==> config.mk <==
export PLATFORM = asap7
export DESIGN_NAME = id_stage
export DESIGN_NICKNAME = d
export VERILOG_FILES = /design/src/rtl/riscv_pkg.sv /design/src/rtl/imm_gen.sv /design/src/rtl/id_stage.sv
export SDC_FILE = /design/constraint.sdc
export NUM_CORES = 1
export LEC_CHECK = 0
export ABC_CLOCK_PERIOD_IN_PS = 370
export BUFFER_PORTS_ARGS = -buffer_cell BUFx2_ASAP7_75t_R
export CORE_ASPECT_RATIO = 0.6
export CORE_MARGIN = 1
export CORE_UTILIZATION = 53
export CORNER = BC
export CTS_CLUSTER_DIAMETER = 50
export DETAILED_ROUTE_END_ITERATION = 8
export PLACE_DENSITY_LB_ADDON = 0.05
export SYNTH_ARGS = -nofsm -noshare
export SYNTH_HDL_FRONTEND = slang
export SYNTH_HIERARCHICAL = 1
export SYNTH_MINIMUM_KEEP_SIZE = 0
export SYNTH_SLANG_ARGS = --single-unit
==> constraint.sdc <==
# times in ps, capacitances in fF
create_clock -name clk -period 370 [get_ports clk]
set_input_delay 74 -clock clk [delete_from_list [all_inputs] [get_ports clk]]
set_output_delay 74 -clock clk [all_outputs]
set_load 5 [all_outputs]
==> src/rtl/riscv_pkg.sv <==
// RV32I decode definitions shared by the ID stage: opcodes, operation classes,
// immediate formats and the opcode classifier.
package riscv_pkg;

  localparam logic [6:0] OPC_LOAD   = 7'h03;
  localparam logic [6:0] OPC_OP_IMM = 7'h13;
  localparam logic [6:0] OPC_AUIPC  = 7'h17;
  localparam logic [6:0] OPC_STORE  = 7'h23;
  localparam logic [6:0] OPC_OP     = 7'h33;
  localparam logic [6:0] OPC_LUI    = 7'h37;
  localparam logic [6:0] OPC_BRANCH = 7'h63;
  localparam logic [6:0] OPC_JALR   = 7'h67;
  localparam logic [6:0] OPC_JAL    = 7'h6F;
  localparam logic [6:0] OPC_SYSTEM = 7'h73;

  typedef enum logic [3:0] {
    OP_NOP, OP_ALU, OP_ALU_IMM, OP_LOAD, OP_STORE, OP_BRANCH,
    OP_JAL, OP_JALR, OP_LUI, OP_AUIPC, OP_SYSTEM, OP_ILLEGAL
  } op_class_e;

  typedef enum logic [2:0] {
    IMM_I, IMM_S, IMM_B, IMM_U, IMM_J, IMM_NONE
  } imm_type_e;

  typedef struct packed {
    op_class_e op_class;
    imm_type_e imm_type;
    logic      writes_rd;
    logic      reads_rs1;
    logic      reads_rs2;
  } dec_t;

  // Anything without instr[1:0]==2'b11 falls through to OP_ILLEGAL.
  function automatic dec_t decode(input logic [6:0] opcode);
    dec_t d;
    d.op_class = OP_ILLEGAL;
    d.imm_type = IMM_NONE;
    if (opcode[1:0] == 2'b11) begin
      case (opcode)
        OPC_LOAD:   begin d.op_class = OP_LOAD;    d.imm_type = IMM_I; end
        OPC_OP_IMM: begin d.op_class = OP_ALU_IMM; d.imm_type = IMM_I; end
        OPC_AUIPC:  begin d.op_class = OP_AUIPC;   d.imm_type = IMM_U; end
        OPC_STORE:  begin d.op_class = OP_STORE;   d.imm_type = IMM_S; end
        OPC_OP:     begin d.op_class = OP_ALU;     d.imm_type = IMM_NONE; end
        OPC_LUI:    begin d.op_class = OP_LUI;     d.imm_type = IMM_U; end
        OPC_BRANCH: begin d.op_class = OP_BRANCH;  d.imm_type = IMM_B; end
        OPC_JALR:   begin d.op_class = OP_JALR;    d.imm_type = IMM_I; end
        OPC_JAL:    begin d.op_class = OP_JAL;     d.imm_type = IMM_J; end
        OPC_SYSTEM: begin d.op_class = OP_SYSTEM;  d.imm_type = IMM_I; end
        default:    begin d.op_class = OP_ILLEGAL; d.imm_type = IMM_NONE; end
      endcase
    end
    d.writes_rd = d.op_class inside {OP_ALU, OP_ALU_IMM, OP_LOAD, OP_LUI,
                                     OP_AUIPC, OP_JAL, OP_JALR};
    d.reads_rs1 = !(d.op_class inside {OP_LUI, OP_AUIPC, OP_JAL});
    d.reads_rs2 = d.op_class inside {OP_ALU, OP_STORE, OP_BRANCH};
    return d;
  endfunction

endpackage

==> src/rtl/imm_gen.sv <==
// Combinational RV32I immediate generator: reassembles and sign-extends the
// immediate field for the selected format.
module imm_gen
  import riscv_pkg::*;
#(
  parameter int N = 32
) (
  input  logic [31:7]  instr,
  input  imm_type_e    imm_type,
  output logic [N-1:0] imm
);

  always_comb begin
    imm = '0;
    case (imm_type)
      IMM_I:   imm = N'($signed(instr[31:20]));
      IMM_S:   imm = N'($signed({instr[31:25], instr[11:7]}));
      IMM_B:   imm = N'($signed({instr[31], instr[7], instr[30:25], instr[11:8], 1'b0}));
      IMM_U:   imm = N'($signed({instr[31:12], 12'h000}));
      IMM_J:   imm = N'($signed({instr[31], instr[19:12], instr[20], instr[30:21], 1'b0}));
      default: imm = '0;
    endcase
  end

endmodule

==> src/rtl/id_stage.sv <==
// RV32I decode stage: register-file read, writeback bypass, one-bubble
// load-use interlock and the ID/EX pipeline register with valid/ready.
module id_stage
  import riscv_pkg::*;
#(
  parameter int N = 32
) (
  input  logic         clk,
  input  logic         reset,
  input  logic         if_valid,
  output logic         if_ready,
  input  logic [31:0]  if_instr,
  input  logic [N-1:0] if_pc,
  output logic [4:0]   rf_read_add1,
  output logic [4:0]   rf_read_add2,
  input  logic [N-1:0] rf_read_data_1,
  input  logic [N-1:0] rf_read_data_2,
  input  logic         wb_write_en,
  input  logic [4:0]   wb_write_add,
  input  logic [N-1:0] wb_write_data,
  input  logic         flush,
  output logic         ex_valid,
  input  logic         ex_ready,
  output logic [N-1:0] ex_pc,
  output logic [N-1:0] ex_rs1_data,
  output logic [N-1:0] ex_rs2_data,
  output logic [N-1:0] ex_imm,
  output logic [4:0]   ex_rd,
  output logic [2:0]   ex_funct3,
  output logic         ex_funct7_b5,
  output op_class_e    ex_op_class,
  output logic         ex_is_load
);

  dec_t         dec;
  logic [4:0]   rs1, rs2, rd;
  logic [N-1:0] imm, op1, op2;
  logic         ld_pend;
  logic [4:0]   ld_rd;
  logic         hazard, fire, is_load;

  // Write-first bypass: a same-cycle writeback beats the register file.
  function automatic logic [N-1:0] sel_operand(input logic [4:0] a,
                                               input logic [N-1:0] rf);
    if (a == 5'd0)
      return '0;
    else if (wb_write_en && wb_write_add == a)
      return wb_write_data;
    else
      return rf;
  endfunction

  assign dec          = decode(if_instr[6:0]);
  assign rs1          = if_instr[19:15];
  assign rs2          = if_instr[24:20];
  assign rd           = dec.writes_rd ? if_instr[11:7] : 5'd0;
  assign is_load      = dec.op_class == OP_LOAD;
  assign rf_read_add1 = rs1;
  assign rf_read_add2 = rs2;
  assign op1          = sel_operand(rs1, rf_read_data_1);
  assign op2          = sel_operand(rs2, rf_read_data_2);

  imm_gen #(.N(N)) u_imm_gen (
    .instr    (if_instr[31:7]),
    .imm_type (dec.imm_type),
    .imm      (imm)
  );

  // Only the source fields the class actually reads can create a stall.
  assign hazard = if_valid && ld_pend && (ld_rd != 5'd0) &&
                  ((dec.reads_rs1 && rs1 == ld_rd) ||
                   (dec.reads_rs2 && rs2 == ld_rd));

  assign if_ready = (!ex_valid || ex_ready) && !hazard && !flush;
  assign fire     = if_valid && if_ready;

  always_ff @(posedge clk or posedge reset) begin
    if (reset) begin
      ex_valid <= 1'b0;
      ld_pend  <= 1'b0;
      ld_rd    <= 5'd0;
    end else if (flush) begin
      ex_valid <= 1'b0;
      ld_pend  <= 1'b0;
    end else begin
      if (fire)
        ex_valid <= 1'b1;
      else if (ex_ready)
        ex_valid <= 1'b0;
      // The load result becomes bypassable once execute has moved it on.
      if (fire && is_load && rd != 5'd0) begin
        ld_pend <= 1'b1;
        ld_rd   <= rd;
      end else if (ex_ready) begin
        ld_pend <= 1'b0;
      end
    end
  end

  always_ff @(posedge clk or posedge reset) begin
    if (reset) begin
      ex_pc        <= '0;
      ex_rs1_data  <= '0;
      ex_rs2_data  <= '0;
      ex_imm       <= '0;
      ex_rd        <= 5'd0;
      ex_funct3    <= 3'd0;
      ex_funct7_b5 <= 1'b0;
      ex_op_class  <= OP_NOP;
      ex_is_load   <= 1'b0;
    end else if (fire) begin
      ex_pc        <= if_pc;
      ex_rs1_data  <= op1;
      ex_rs2_data  <= op2;
      ex_imm       <= imm;
      ex_rd        <= rd;
      ex_funct3    <= if_instr[14:12];
      ex_funct7_b5 <= if_instr[30];
      ex_op_class  <= dec.op_class;
      ex_is_load   <= is_load;
    end
  end

endmodule

==> impl_metrics.py, run 1 <==
metrics = {
    "status": {
        "status": "finished, final reports clean",
    },
    "global_route": {
        "grt_use_m2_pct": 33.1,
        "top_usage_layer": "M2",
        "grt_util_m4_pct": 5.65,
        "m3_usage_pct": 23.3,
        "grt_pass1_vias": 10100,
        "grt_pass1_wl_um": 5270,
        "overflow": 0,
        "grt_max_degree": 61,
        "groute.usage.overall_pct": 13.4,
    },
    "detailed_routing": {
        "ant_nets": 0,
        "drtPass1Iterations": 4,
        "drtIter0Drc": 278,
        "drcViolationCount": 0,
        "routed_via_density": 7.13,
        "num_vias": 11000,
        "wl_per_cell_um": 2.25,
        "wl_m3_um": 1490,
        "routed_wl_um": 3480,
        "drt-m2-wl_um": 1210,
        "dr_wl_m4_um": 577,
    },
    "layout": {
        "drive_above_1_share_pct": 48.8,
        "nets": 1614,
        "final_area_um2": 164,
        "synthToLayoutAreaGrowth_pct": 26.2,
        "fillers": 1390,
        "regArea_um2": 56.5,
        "fin_cells": 1543,
        "n_antenna_cell": 0,
        "multiInputGateArea_um2": 60.4,
    },
    "setup_path": {
        "cp_max_fo": 4,
        "end_kind": "output port",
        "r2r-start": "ld_rd[4]",
        "crit_arrival_ps": 257,
        "start_kind": "register",
        "worstSetupPathType": "register to output port",
        "required_ps": 296,
        "crit_path_start": "ld_rd[4]",
    },
    "timing": {
        "fin_skew_ps": 3.44,
        "setup_tns_ps": 0,
        "tightest_slew_ps": 193,
        "slew_violations": 0,
        "min_period_over_period_pct": 89.5,
        "grt_setup_unrepaired": "no",
        "finalCriticalPeriod_ps": 331,
        "setup_viol": 0,
        "slew_headroom_pct": 39.8,
        "hold_ws_ps": 32.4,
        "hold_viol": 0,
        "max_freq_mhz": 3020,
    },
    "placed_design": {
        "place.gp.congestion": 0.578,
        "dp_hpwl_um": 2590,
        "dpl_cell_area_um2": 159,
        "io_buffers": 324,
        "dp.cells": 1512,
    },
    "power": {
        "p_per_area_nw_per_um2": 11500,
        "p_seq_share_pct": 34.9,
        "pwr-share-comb_pct": 35.1,
        "p_sw_mw": 0.662,
        "p_leak_nw": 93.4,
        "ir_drop_uv": 3850,
        "switching_share_pct": 35.2,
        "pwr-share-clk_pct": 30.0,
        "p_int_mw": 1.22,
    },
    "synth": {
        "synth.distinct_cells": 38,
        "syn_area_um2": 130,
        "synthFlopType": "DFFASRHQNx1",
        "seq_area_frac_synth_pct": 43.5,
        "synth_area_leaders": "DFFASRHQNx1 (43%), AND2x2 (7.6%), OA21x2 (5.8%), AO21x1 (5.6%), INVx1 (5.6%)",
        "netlist_instances": 1005,
        "synth_commonest_cells": "INVx1 (165), DFFASRHQNx1 (149), AND2x2 (113), AO21x1 (83), OA21x2 (74)",
        "synth.most_common_cell": "INVx1",
        "synth_seq_cells": 149,
        "yosys_warnings": 33,
        "synthArstFlopShare_pct": 100,
        "syn_area_per_cell_um2": 0.129,
        "synth_area_leader_cell": "DFFASRHQNx1",
        "synth.top_cell.area_share_pct": 43.5,
    },
    "floorplan": {
        "die_area_um2": 314,
        "die_y_um": 14.1,
        "die_width_um": 22.2,
        "rows": 44,
        "coreArea_um2": 239,
        "ios": 325,
        "start_util_pct": 54.3,
    },
    "cts": {
        "clock_path_buffers": 2,
        "clock_sinks": 149,
        "post_cts.repair.setup_buffers": 0,
        "numCtsBuffers": 17,
        "clock_latency_ps": 63,
        "clk_pin_slew_ps": 13,
        "htree_levels": 4,
        "cts_tree": "built",
        "ctsHoldBuffers": 0,
        "clockRootBuffer": "BUFx4",
        "cts_resized": 0,
    },
    "hold_path": {
        "hold_path.class": "input pin to register",
        "hold_start": "if_pc[17]",
    },
    "run": {
        "maxCapViolations": 0,
    },
}
## cell type report
class | instances | share of cell area [%]
Timing Repair Buffer | 343 | 15.7
Clock inverter | 7 | 0.347
Sequential cell | 149 | 34.4
Clock buffer | 24 | 2.59
Inverter | 168 | 4.53
Multi-Input combinational cell | 615 | 36.8
Tie cell | 149 | 3.97
Tap cell | 88 | 1.56
## power by group through the flow
| stage | clock network (mW) | registers [mW] | logic [mW] |
|---|---|---|---|
| floorplan | 0 | 0.668 | 0.465 |
| global placement | 0 | 0.665 | 0.654 |
| detailed placement | 0 | 0.666 | 0.657 |
| CTS | 0.568 | 0.656 | 0.659 |
| global route | 0.589 | 0.659 | 0.683 |
| finish | 0.565 | 0.656 | 0.659 |
## flip-flops by register name, summed over array words and instances (netlist names), 3 cells and up
| register | cells |
|---|---|
| ex_funct3 | 3 |
| ex_imm | 32 |
| ex_rs2_data | 32 |
| ld_rd | 5 |
| ex_rd | 5 |
| ex_op_class | 4 |
| ex_rs1_data | 32 |
| ex_pc | 32 |
## metrics by stage
stage	utilization [%]	power (mW)	worst slack (ps)
after floorplan	-	1.13	17.0
after global placement	66.5	1.32	43.3
after detailed placement	66.5	1.32	42.8
after CTS	68.5	1.88	37.6
after global routing	68.5	1.93	30.0
final	68.5	1.88	38.9
## cells in the final DEF, fill, tap and decap left out, drive strengths merged, types with 2 or more instances in the layout
cell type    n
AND5         2
XNOR2       16
NAND3        2
NOR2         5
OR5          3
TIEHI      149
OA211       38
AO21        93
INV        175
OR4         15
OR3         11
AND2       115
AOI21       36
DFFASRHQN  149
AND4        24
NAND2       71
OAI21        5
OA21        74
AND3        26
BUF        367
OR2         72
## worst max-delay path, stage by stage, from the launching register on
cell	delay [ps]
DFFASRHQNx1	53
XNOR2x2	29
OR5x1	33
OR4x1	39
AND3x1	18
BUFx2	19
## kinds of logic (layout without fill, tap and decap cells)
group / Yosys count / after routing / synth area share, %
AO/OA/AOI/OAI: 252 / 252 / 20.0
AND/OR/NAND/NOR: 346 / 346 / 24.2
other: 1 / 149 / 0.0337
flip-flops: 149 / 149 / 43.5
XOR/XNOR: 17 / 17 / 2.10
buffers and inverters: 240 / 542 / 10.2
## path summary, 6_finish.rpt
path	cells after the start	to	slack (ps)
setup / recovery	5	if_ready	39
hold / removal	3	ex_pc[17]	32
setup reg to reg	7	ex_rs2_data[7]	62
hold reg to reg	1	ex_op_class[3]	40
max in group asynchronous	3	ex_rs2_data[28]	230
min in group asynchronous	2	ex_rs1_data[24]	38
## routing by layer
layer / up-vias / part of all wire (%)
M5: 0 / 5.6
M6: 0 / 0
M7: - / 0
M4: 237 / 17
M1: 3943 / -
M2: 5820 / 35
M3: 995 / 43
Power figures use the tool's default switching activity.
==> run 2, diff against run 1 <==
--- a/config.mk
+++ b/config.mk
@@ -7,7 +7,7 @@
 export LEC_CHECK = 0
 export ABC_CLOCK_PERIOD_IN_PS = 370
 export BUFFER_PORTS_ARGS = -buffer_cell BUFx2_ASAP7_75t_R
-export CORE_ASPECT_RATIO = 0.6
+export CORE_ASPECT_RATIO = 1.75
 export CORE_MARGIN = 1
 export CORE_UTILIZATION = 53
 export CORNER = BC
==> impl_metrics.py, run 2 (synthesis results as in run 1) <==
metrics = {
    "placed_design": {
        "io_buffers": 324,
        "place.gp.congestion": 0.584,
        "dp_hpwl_um": 2680,
    },
    "floorplan": {
        "die_width_um": 13.8,
        "rows": 76,
        "coreArea_um2": 242,
        "ios": 325,
        "die_area_um2": 314,
        "die_y_um": 22.7,
        "start_util_pct": 53.8,
    },
    "cts": {
        "htree_levels": 4,
        "numCtsBuffers": 17,
        "clock_latency_ps": 62,
        "clk_pin_slew_ps": 12,
        "clock_path_buffers": 2,
        "clock_sinks": 149,
        "post_cts.repair.setup_buffers": 0,
        "cts_tree": "built",
        "cts_resized": 0,
        "clockRootBuffer": "BUFx4",
        "ctsHoldBuffers": 0,
    },
    "layout": {
        "n_antenna_cell": 0,
        "drive_above_1_share_pct": 48.9,
        "final_cell_mix": "BUFx2 (327), INVx1 (164), DFFASRHQNx1 (149), TIEHIx1 (149), AND2x2 (113)",
        "nets": 1616,
        "final_common_cell": "BUFx2",
        "synthToLayoutAreaGrowth_pct": 28.3,
    },
    "power": {
        "p_seq_share_pct": 34.1,
        "p_per_area_nw_per_um2": 11500,
        "ir_drop_uv": 4100,
        "pwr-share-clk_pct": 31.5,
        "switching_share_pct": 34.4,
        "p_int_mw": 1.26,
        "p_leak_nw": 94.4,
        "pwr-share-comb_pct": 34.4,
        "p_sw_mw": 0.661,
    },
    "setup_path": {
        "critPathMaxStageDelay_ps": 54,
        "end_kind": "output port",
        "r2r_end": "ex_rs2_data[16]",
        "start_kind": "register",
        "cpMaxStageDelayCell": "DFFASRHQNx1",
        "r2r-start": "ld_rd[1]",
        "worstSetupPathType": "register to output port",
        "ff2ff_path_depth": 7,
        "crit_path_start": "ld_rd[1]",
        "worstPathCellList": "XNOR2x2 > OR5x1 > OR4x1 > AND3x1 > BUFx2",
        "cp_max_fo": 4,
        "rrSetupSlack_ps": 71,
        "required_ps": 296,
        "crit_end": "if_ready",
        "crit_arrival_ps": 262,
    },
    "timing": {
        "grt_setup_unrepaired": "no",
        "finalCriticalPeriod_ps": 336,
        "slew_headroom_pct": 36.6,
        "slew_violations": 0,
        "setup_tns_ps": 0,
        "setup_viol": 0,
        "min_period_over_period_pct": 90.8,
        "tightest_slew_ps": 203,
        "hold_ws_ps": 28.0,
        "fin_skew_ps": 3.25,
        "hold_viol": 0,
        "max_freq_mhz": 2980,
    },
    "detailed_routing": {
        "drcViolationCount": 0,
        "num_vias": 10600,
        "drt-m2-wl_um": 1130,
        "ant_nets": 0,
        "drtPass1Iterations": 4,
        "routed_via_density": 6.58,
        "routed_wl_um": 3510,
        "drtIter0Drc": 187,
        "wl_per_cell_um": 2.18,
        "wl_m3_um": 1770,
        "dr_wl_m4_um": 404,
    },
    "global_route": {
        "grt_pass1_vias": 9973,
        "groute.usage.overall_pct": 13.6,
        "grt_max_degree": 66,
        "overflow": 0,
        "grt_pass1_wl_um": 5340,
    },
    "run": {
        "maxCapViolations": 0,
    },
    "status": {
        "status": "finished, final reports clean",
    },
    "hold_path": {
        "hold_path.class": "input pin to asynchronous set/reset pin",
    },
}
==> run 2: cell count changes in the layout (fill, tap and decap cells not counted) <==
cell    before  now
BUFx3       10   13
INVx3        5    2
BUFx12       1    3
BUFx6f       9    7
BUFx2      328  327
BUFx24       0    1
BUFx8        2    3
INVx4        2    3
==> run 2: per-stage QoR <==
stage	worst slack [ps]	area, um2	total power [mW]	utilization, %	instances
after floorplan	17.0	136	1.13	-	1153
after global placement	43.6	161	1.32	66.8	1578
after detailed placement	42.7	161	1.33	66.8	1578
after CTS	33.1	167	1.93	69.0	1609
after global routing	26.5	167	1.97	69.0	1609
final	33.9	167	1.92	69.0	1609
==> run 2: worst min-delay path by stage <==
stage | startpoint | to | slack (ps) | depth (start not counted)
final | reset | ex_pc[9] | 28 | 2
after global routing | flush | ex_valid | 29 | 3
after CTS | flush | ex_valid | 30 | 3
after detailed placement | ex_op_class[0] | ex_op_class[0] | 40 | 1
after global placement | ex_op_class[0] | ex_op_class[0] | 40 | 1
after floorplan | ld_pend | ld_pend | 38 | 1
==> run 2: power by group through the flow <==
stage | clock [mW] | sequential (mW) | combinational, mW
final | 0.605 | 0.655 | 0.661
after global routing | 0.629 | 0.659 | 0.685
after CTS | 0.610 | 0.656 | 0.663
after detailed placement | 0 | 0.666 | 0.660
after global placement | 0 | 0.665 | 0.658
after floorplan | 0 | 0.668 | 0.465
==> run 2: area by class of cell <==
| type | count | area (um2) |
|---|---|---|
| Clock buffer | 26 | 4.81 |
| Clock inverter | 5 | 0.437 |
| Fill cell | 1411 | 74.9 |
| Inverter | 168 | 7.42 |
| Multi-Input combinational cell | 615 | 60.4 |
| Sequential cell | 149 | 56.5 |
| Tap cell | 152 | 4.43 |
| Tie cell | 149 | 6.52 |
| Timing Repair Buffer | 345 | 26.2 |
==> run 2: routing by layer <==
layer	GRT usage, %	share of wire (%)	vias to the layer above
M1	-	-	3947
M2	27.9	32	5675
M3	28.5	50	788
M4	4.68	12	185
M5	5.31	5.9	0
M6	0	0	0
M7	0	0	-
==> run 2: critical path: cells and delay by family, from the launching register on <==
family | cells | cell delay, ps
and+or+nand+nor | 3 | 93
buffers and inverters | 1 | 20
xor gates and xnor gates | 1 | 30
DFF | 1 | 54
==> run 3, diff against run 2 <==
--- a/config.mk
+++ b/config.mk
@@ -5,6 +5,7 @@
 export SDC_FILE = /design/constraint.sdc
 export NUM_CORES = 1
 export LEC_CHECK = 0
+export ABC_AREA = 1
 export ABC_CLOCK_PERIOD_IN_PS = 370
 export BUFFER_PORTS_ARGS = -buffer_cell BUFx2_ASAP7_75t_R
 export CORE_ASPECT_RATIO = 1.75
==> impl_metrics.py, run 3 <==
metrics = {
    "synth": {
        "syn_area_um2": 131,
        "synth.top_cell.area_share_pct": 43.2,
        "synth_comb_area_leader": "compound AO/OA/AOI/OAI gates",
        "syn_area_per_cell_um2": 0.131,
        "seq_area_frac_synth_pct": 43.2,
        "synth_seq_cells": 149,
        "synth-adder-area-share_pct": 0,
        "synthArstFlopShare_pct": 100,
        "synth_area_leader_cell": "DFFASRHQNx1",
        "synth.distinct_cells": 35,
        "synth_compound_area_share_pct": 22.8,
        "yosys_warnings": 33,
        "synth.most_common_cell": "AO21x1",
        "synth_xor_area_share_pct": 2.45,
        "synth_commonest_cells": "AO21x1 (210), INVx1 (170), DFFASRHQNx1 (149), AND3x1 (80), AND2x2 (74)",
        "yosys.area_share.simple_pct": 20.8,
        "synth_area_leaders": "DFFASRHQNx1 (43%), AO21x1 (14%), OA211x2 (5.7%), INVx1 (5.7%), AND3x1 (5.4%)",
        "netlist_instances": 1001,
        "synthFlopType": "DFFASRHQNx1",
    },
    "power": {
        "switching_share_pct": 36.2,
        "p_int_mw": 1.15,
        "p_leak_nw": 84.6,
        "p_per_area_nw_per_um2": 10800,
        "pwr-share-comb_pct": 35.3,
        "p_seq_share_pct": 32.2,
        "pwr-share-clk_pct": 32.5,
        "p_sw_mw": 0.652,
        "ir_drop_uv": 3300,
    },
    "setup_path": {
        "cp_top_family": "flip-flops",
        "worstSetupPathType": "register to output port",
        "cp_max_fo": 4,
        "path_common_cell": "NAND2x1",
        "required_ps": 296,
        "start_kind": "register",
        "crit_arrival_ps": 249,
        "critical_path_buf_inv_count": 1,
        "cpMaxStageDelayCell": "DFFASRHQNx1",
        "worstPathCellList": "XOR2x2 > NAND2x1 > NOR2x1 > NAND3x1 > NAND2x1 > AOI21x1 > BUFx2",
        "end_kind": "output port",
        "critPathMaxStageDelay_ps": 56,
    },
    "cts": {
        "numCtsBuffers": 17,
        "clockRootBuffer": "BUFx4",
        "htree_levels": 4,
        "cts_resized": 0,
        "clk_pin_slew_ps": 12,
        "clock_latency_ps": 64,
        "clock_sinks": 149,
        "cts_tree": "built",
        "ctsHoldBuffers": 0,
        "post_cts.repair.setup_buffers": 0,
        "clock_path_buffers": 2,
    },
    "global_route": {
        "grt_pass1_wl_um": 5390,
        "grt_pass1_vias": 10200,
        "top_usage_layer": "M3",
        "m3_usage_pct": 29.5,
        "groute.usage.overall_pct": 13.7,
        "grt_use_m2_pct": 26.3,
        "grt_util_m4_pct": 5.82,
        "overflow": 0,
        "grt_max_degree": 82,
    },
    "timing": {
        "setup_tns_ps": 0,
        "fin_skew_ps": 5.10,
        "grt_setup_unrepaired": "no",
        "slew_headroom_pct": 48.8,
        "tightest_slew_ps": 164,
        "setup_viol": 0,
        "finalCriticalPeriod_ps": 323,
        "hold_viol": 0,
        "max_freq_mhz": 3100,
        "min_period_over_period_pct": 87.3,
        "slew_violations": 0,
    },
    "layout": {
        "fillers": 1470,
        "synthToLayoutAreaGrowth_pct": 27.3,
        "drive_above_1_share_pct": 39.2,
        "final_cell_mix": "BUFx2 (326), AO21x1 (210), INVx1 (169)",
        "final_common_cell": "BUFx2",
        "nets": 1611,
        "post-route-util_pct": 68.6,
        "n_antenna_cell": 0,
        "fin_cells": 1604,
    },
    "run": {
        "maxCapViolations": 0,
    },
    "placed_design": {
        "place.gp.congestion": 0.584,
        "io_buffers": 324,
        "dp_hpwl_um": 2620,
        "dp.cells": 1573,
    },
    "floorplan": {
        "die_y_um": 22.8,
        "start_util_pct": 53.9,
        "ios": 325,
        "coreArea_um2": 243,
        "die_width_um": 13.9,
        "die_area_um2": 316,
        "rows": 76,
    },
    "detailed_routing": {
        "num_vias": 10900,
        "wl_per_cell_um": 2.22,
        "routed_via_density": 6.78,
        "ant_nets": 0,
        "routed_wl_um": 3570,
        "drcViolationCount": 0,
        "drtPass1Iterations": 4,
        "drtIter0Drc": 242,
    },
    "status": {
        "status": "finished, final reports clean",
    },
    "hold_path": {
        "hold_path.class": "input pin to register",
    },
}
==> run 3: cell types whose count changed after synthesis, sizes merged, moves of 21 or more <==
cell	previous run	this run
AO21	93	210
OA21	74	0
OR2	72	1
AND3	26	80
AND2	115	74
AOI21	36	6
OA211	38	64
AND4	24	2
NOR2	5	26
==> run 3: metal layers <==
metal,up-vias,wire length (um)
M1,3979,-
M2,5790,1090
M3,899,1810
M4,205,436
M5,0,229
M6,0,0
M7,-,0
==> run 3: power by group through the flow <==
stage	registers (mW)	logic, mW	clock network [mW]
after floorplan	0.592	0.458	0
after global placement	0.589	0.632	0
after detailed placement	0.590	0.634	0
after CTS	0.581	0.636	0.590
after global routing	0.583	0.660	0.608
final	0.580	0.636	0.585
==> run 3: path summary, 6_finish.rpt <==
| check | start | endpoint | slack (ps) | depth (start not counted) |
|---|---|---|---|---|
| setup / recovery | ld_rd[4] | if_ready | 47 | 7 |
| hold / removal | if_pc[0] | ex_pc[0] | 31 | 3 |
| setup reg to reg | ld_rd[4] | ld_rd[1] | 69 | 11 |
| hold reg to reg | ex_op_class[3] | ex_op_class[3] | 39 | 1 |
| max in group asynchronous | reset | ex_imm[21] | 234 | 3 |
| min in group asynchronous | reset | ex_pc[23] | 32 | 2 |
==> run 3: cell type report <==
| class | count | area [um2] | share of cell area [%] |
|---|---|---|---|
| Sequential cell | 149 | 56.5 | 33.9 |
| Clock buffer | 22 | 4.21 | 2.53 |
| Timing Repair Buffer | 350 | 26.3 | 15.8 |
| Tie cell | 149 | 6.52 | 3.91 |
| Clock inverter | 9 | 0.802 | 0.482 |
| Multi-Input combinational cell | 602 | 60.2 | 36.2 |
| Inverter | 171 | 7.54 | 4.53 |
| Tap cell | 152 | 4.43 | 2.66 |
==> run 3: cell families after synthesis <==
logic type             count (synthesis)
flip-flops                           149
AO/OA/AOI/OAI                        307
AND/OR/NAND/NOR                      275
XOR/XNOR                              20
buffers and inverters                249
other                                  1
==> run 3: metrics by stage <==
step                      area [um2]  total power [mW]  setup WS (ps)  hold slack (ps)
after global placement           161              1.22           7.17             38.2
after detailed placement         161              1.22           3.59             38.5
after global routing             167              1.85           37.2             23.6
after CTS                        167              1.81           44.3             26.4
final                            167              1.80           47.0             30.8
after floorplan                  137              1.05           2.90             36.9
==> run 3: worst register-to-register path, stage delays in order, from the launching register on <==
cell	delay, ps
DFFASRHQNx1	56
XOR2x2	29
NAND2x1	10
NOR2x1	16
NAND2x1	13
NOR2x1	10
OAI21x1	15
NAND3x2	14
BUFx6f	24
NOR2x1	77
AOI21x1	14
NOR2x1	10
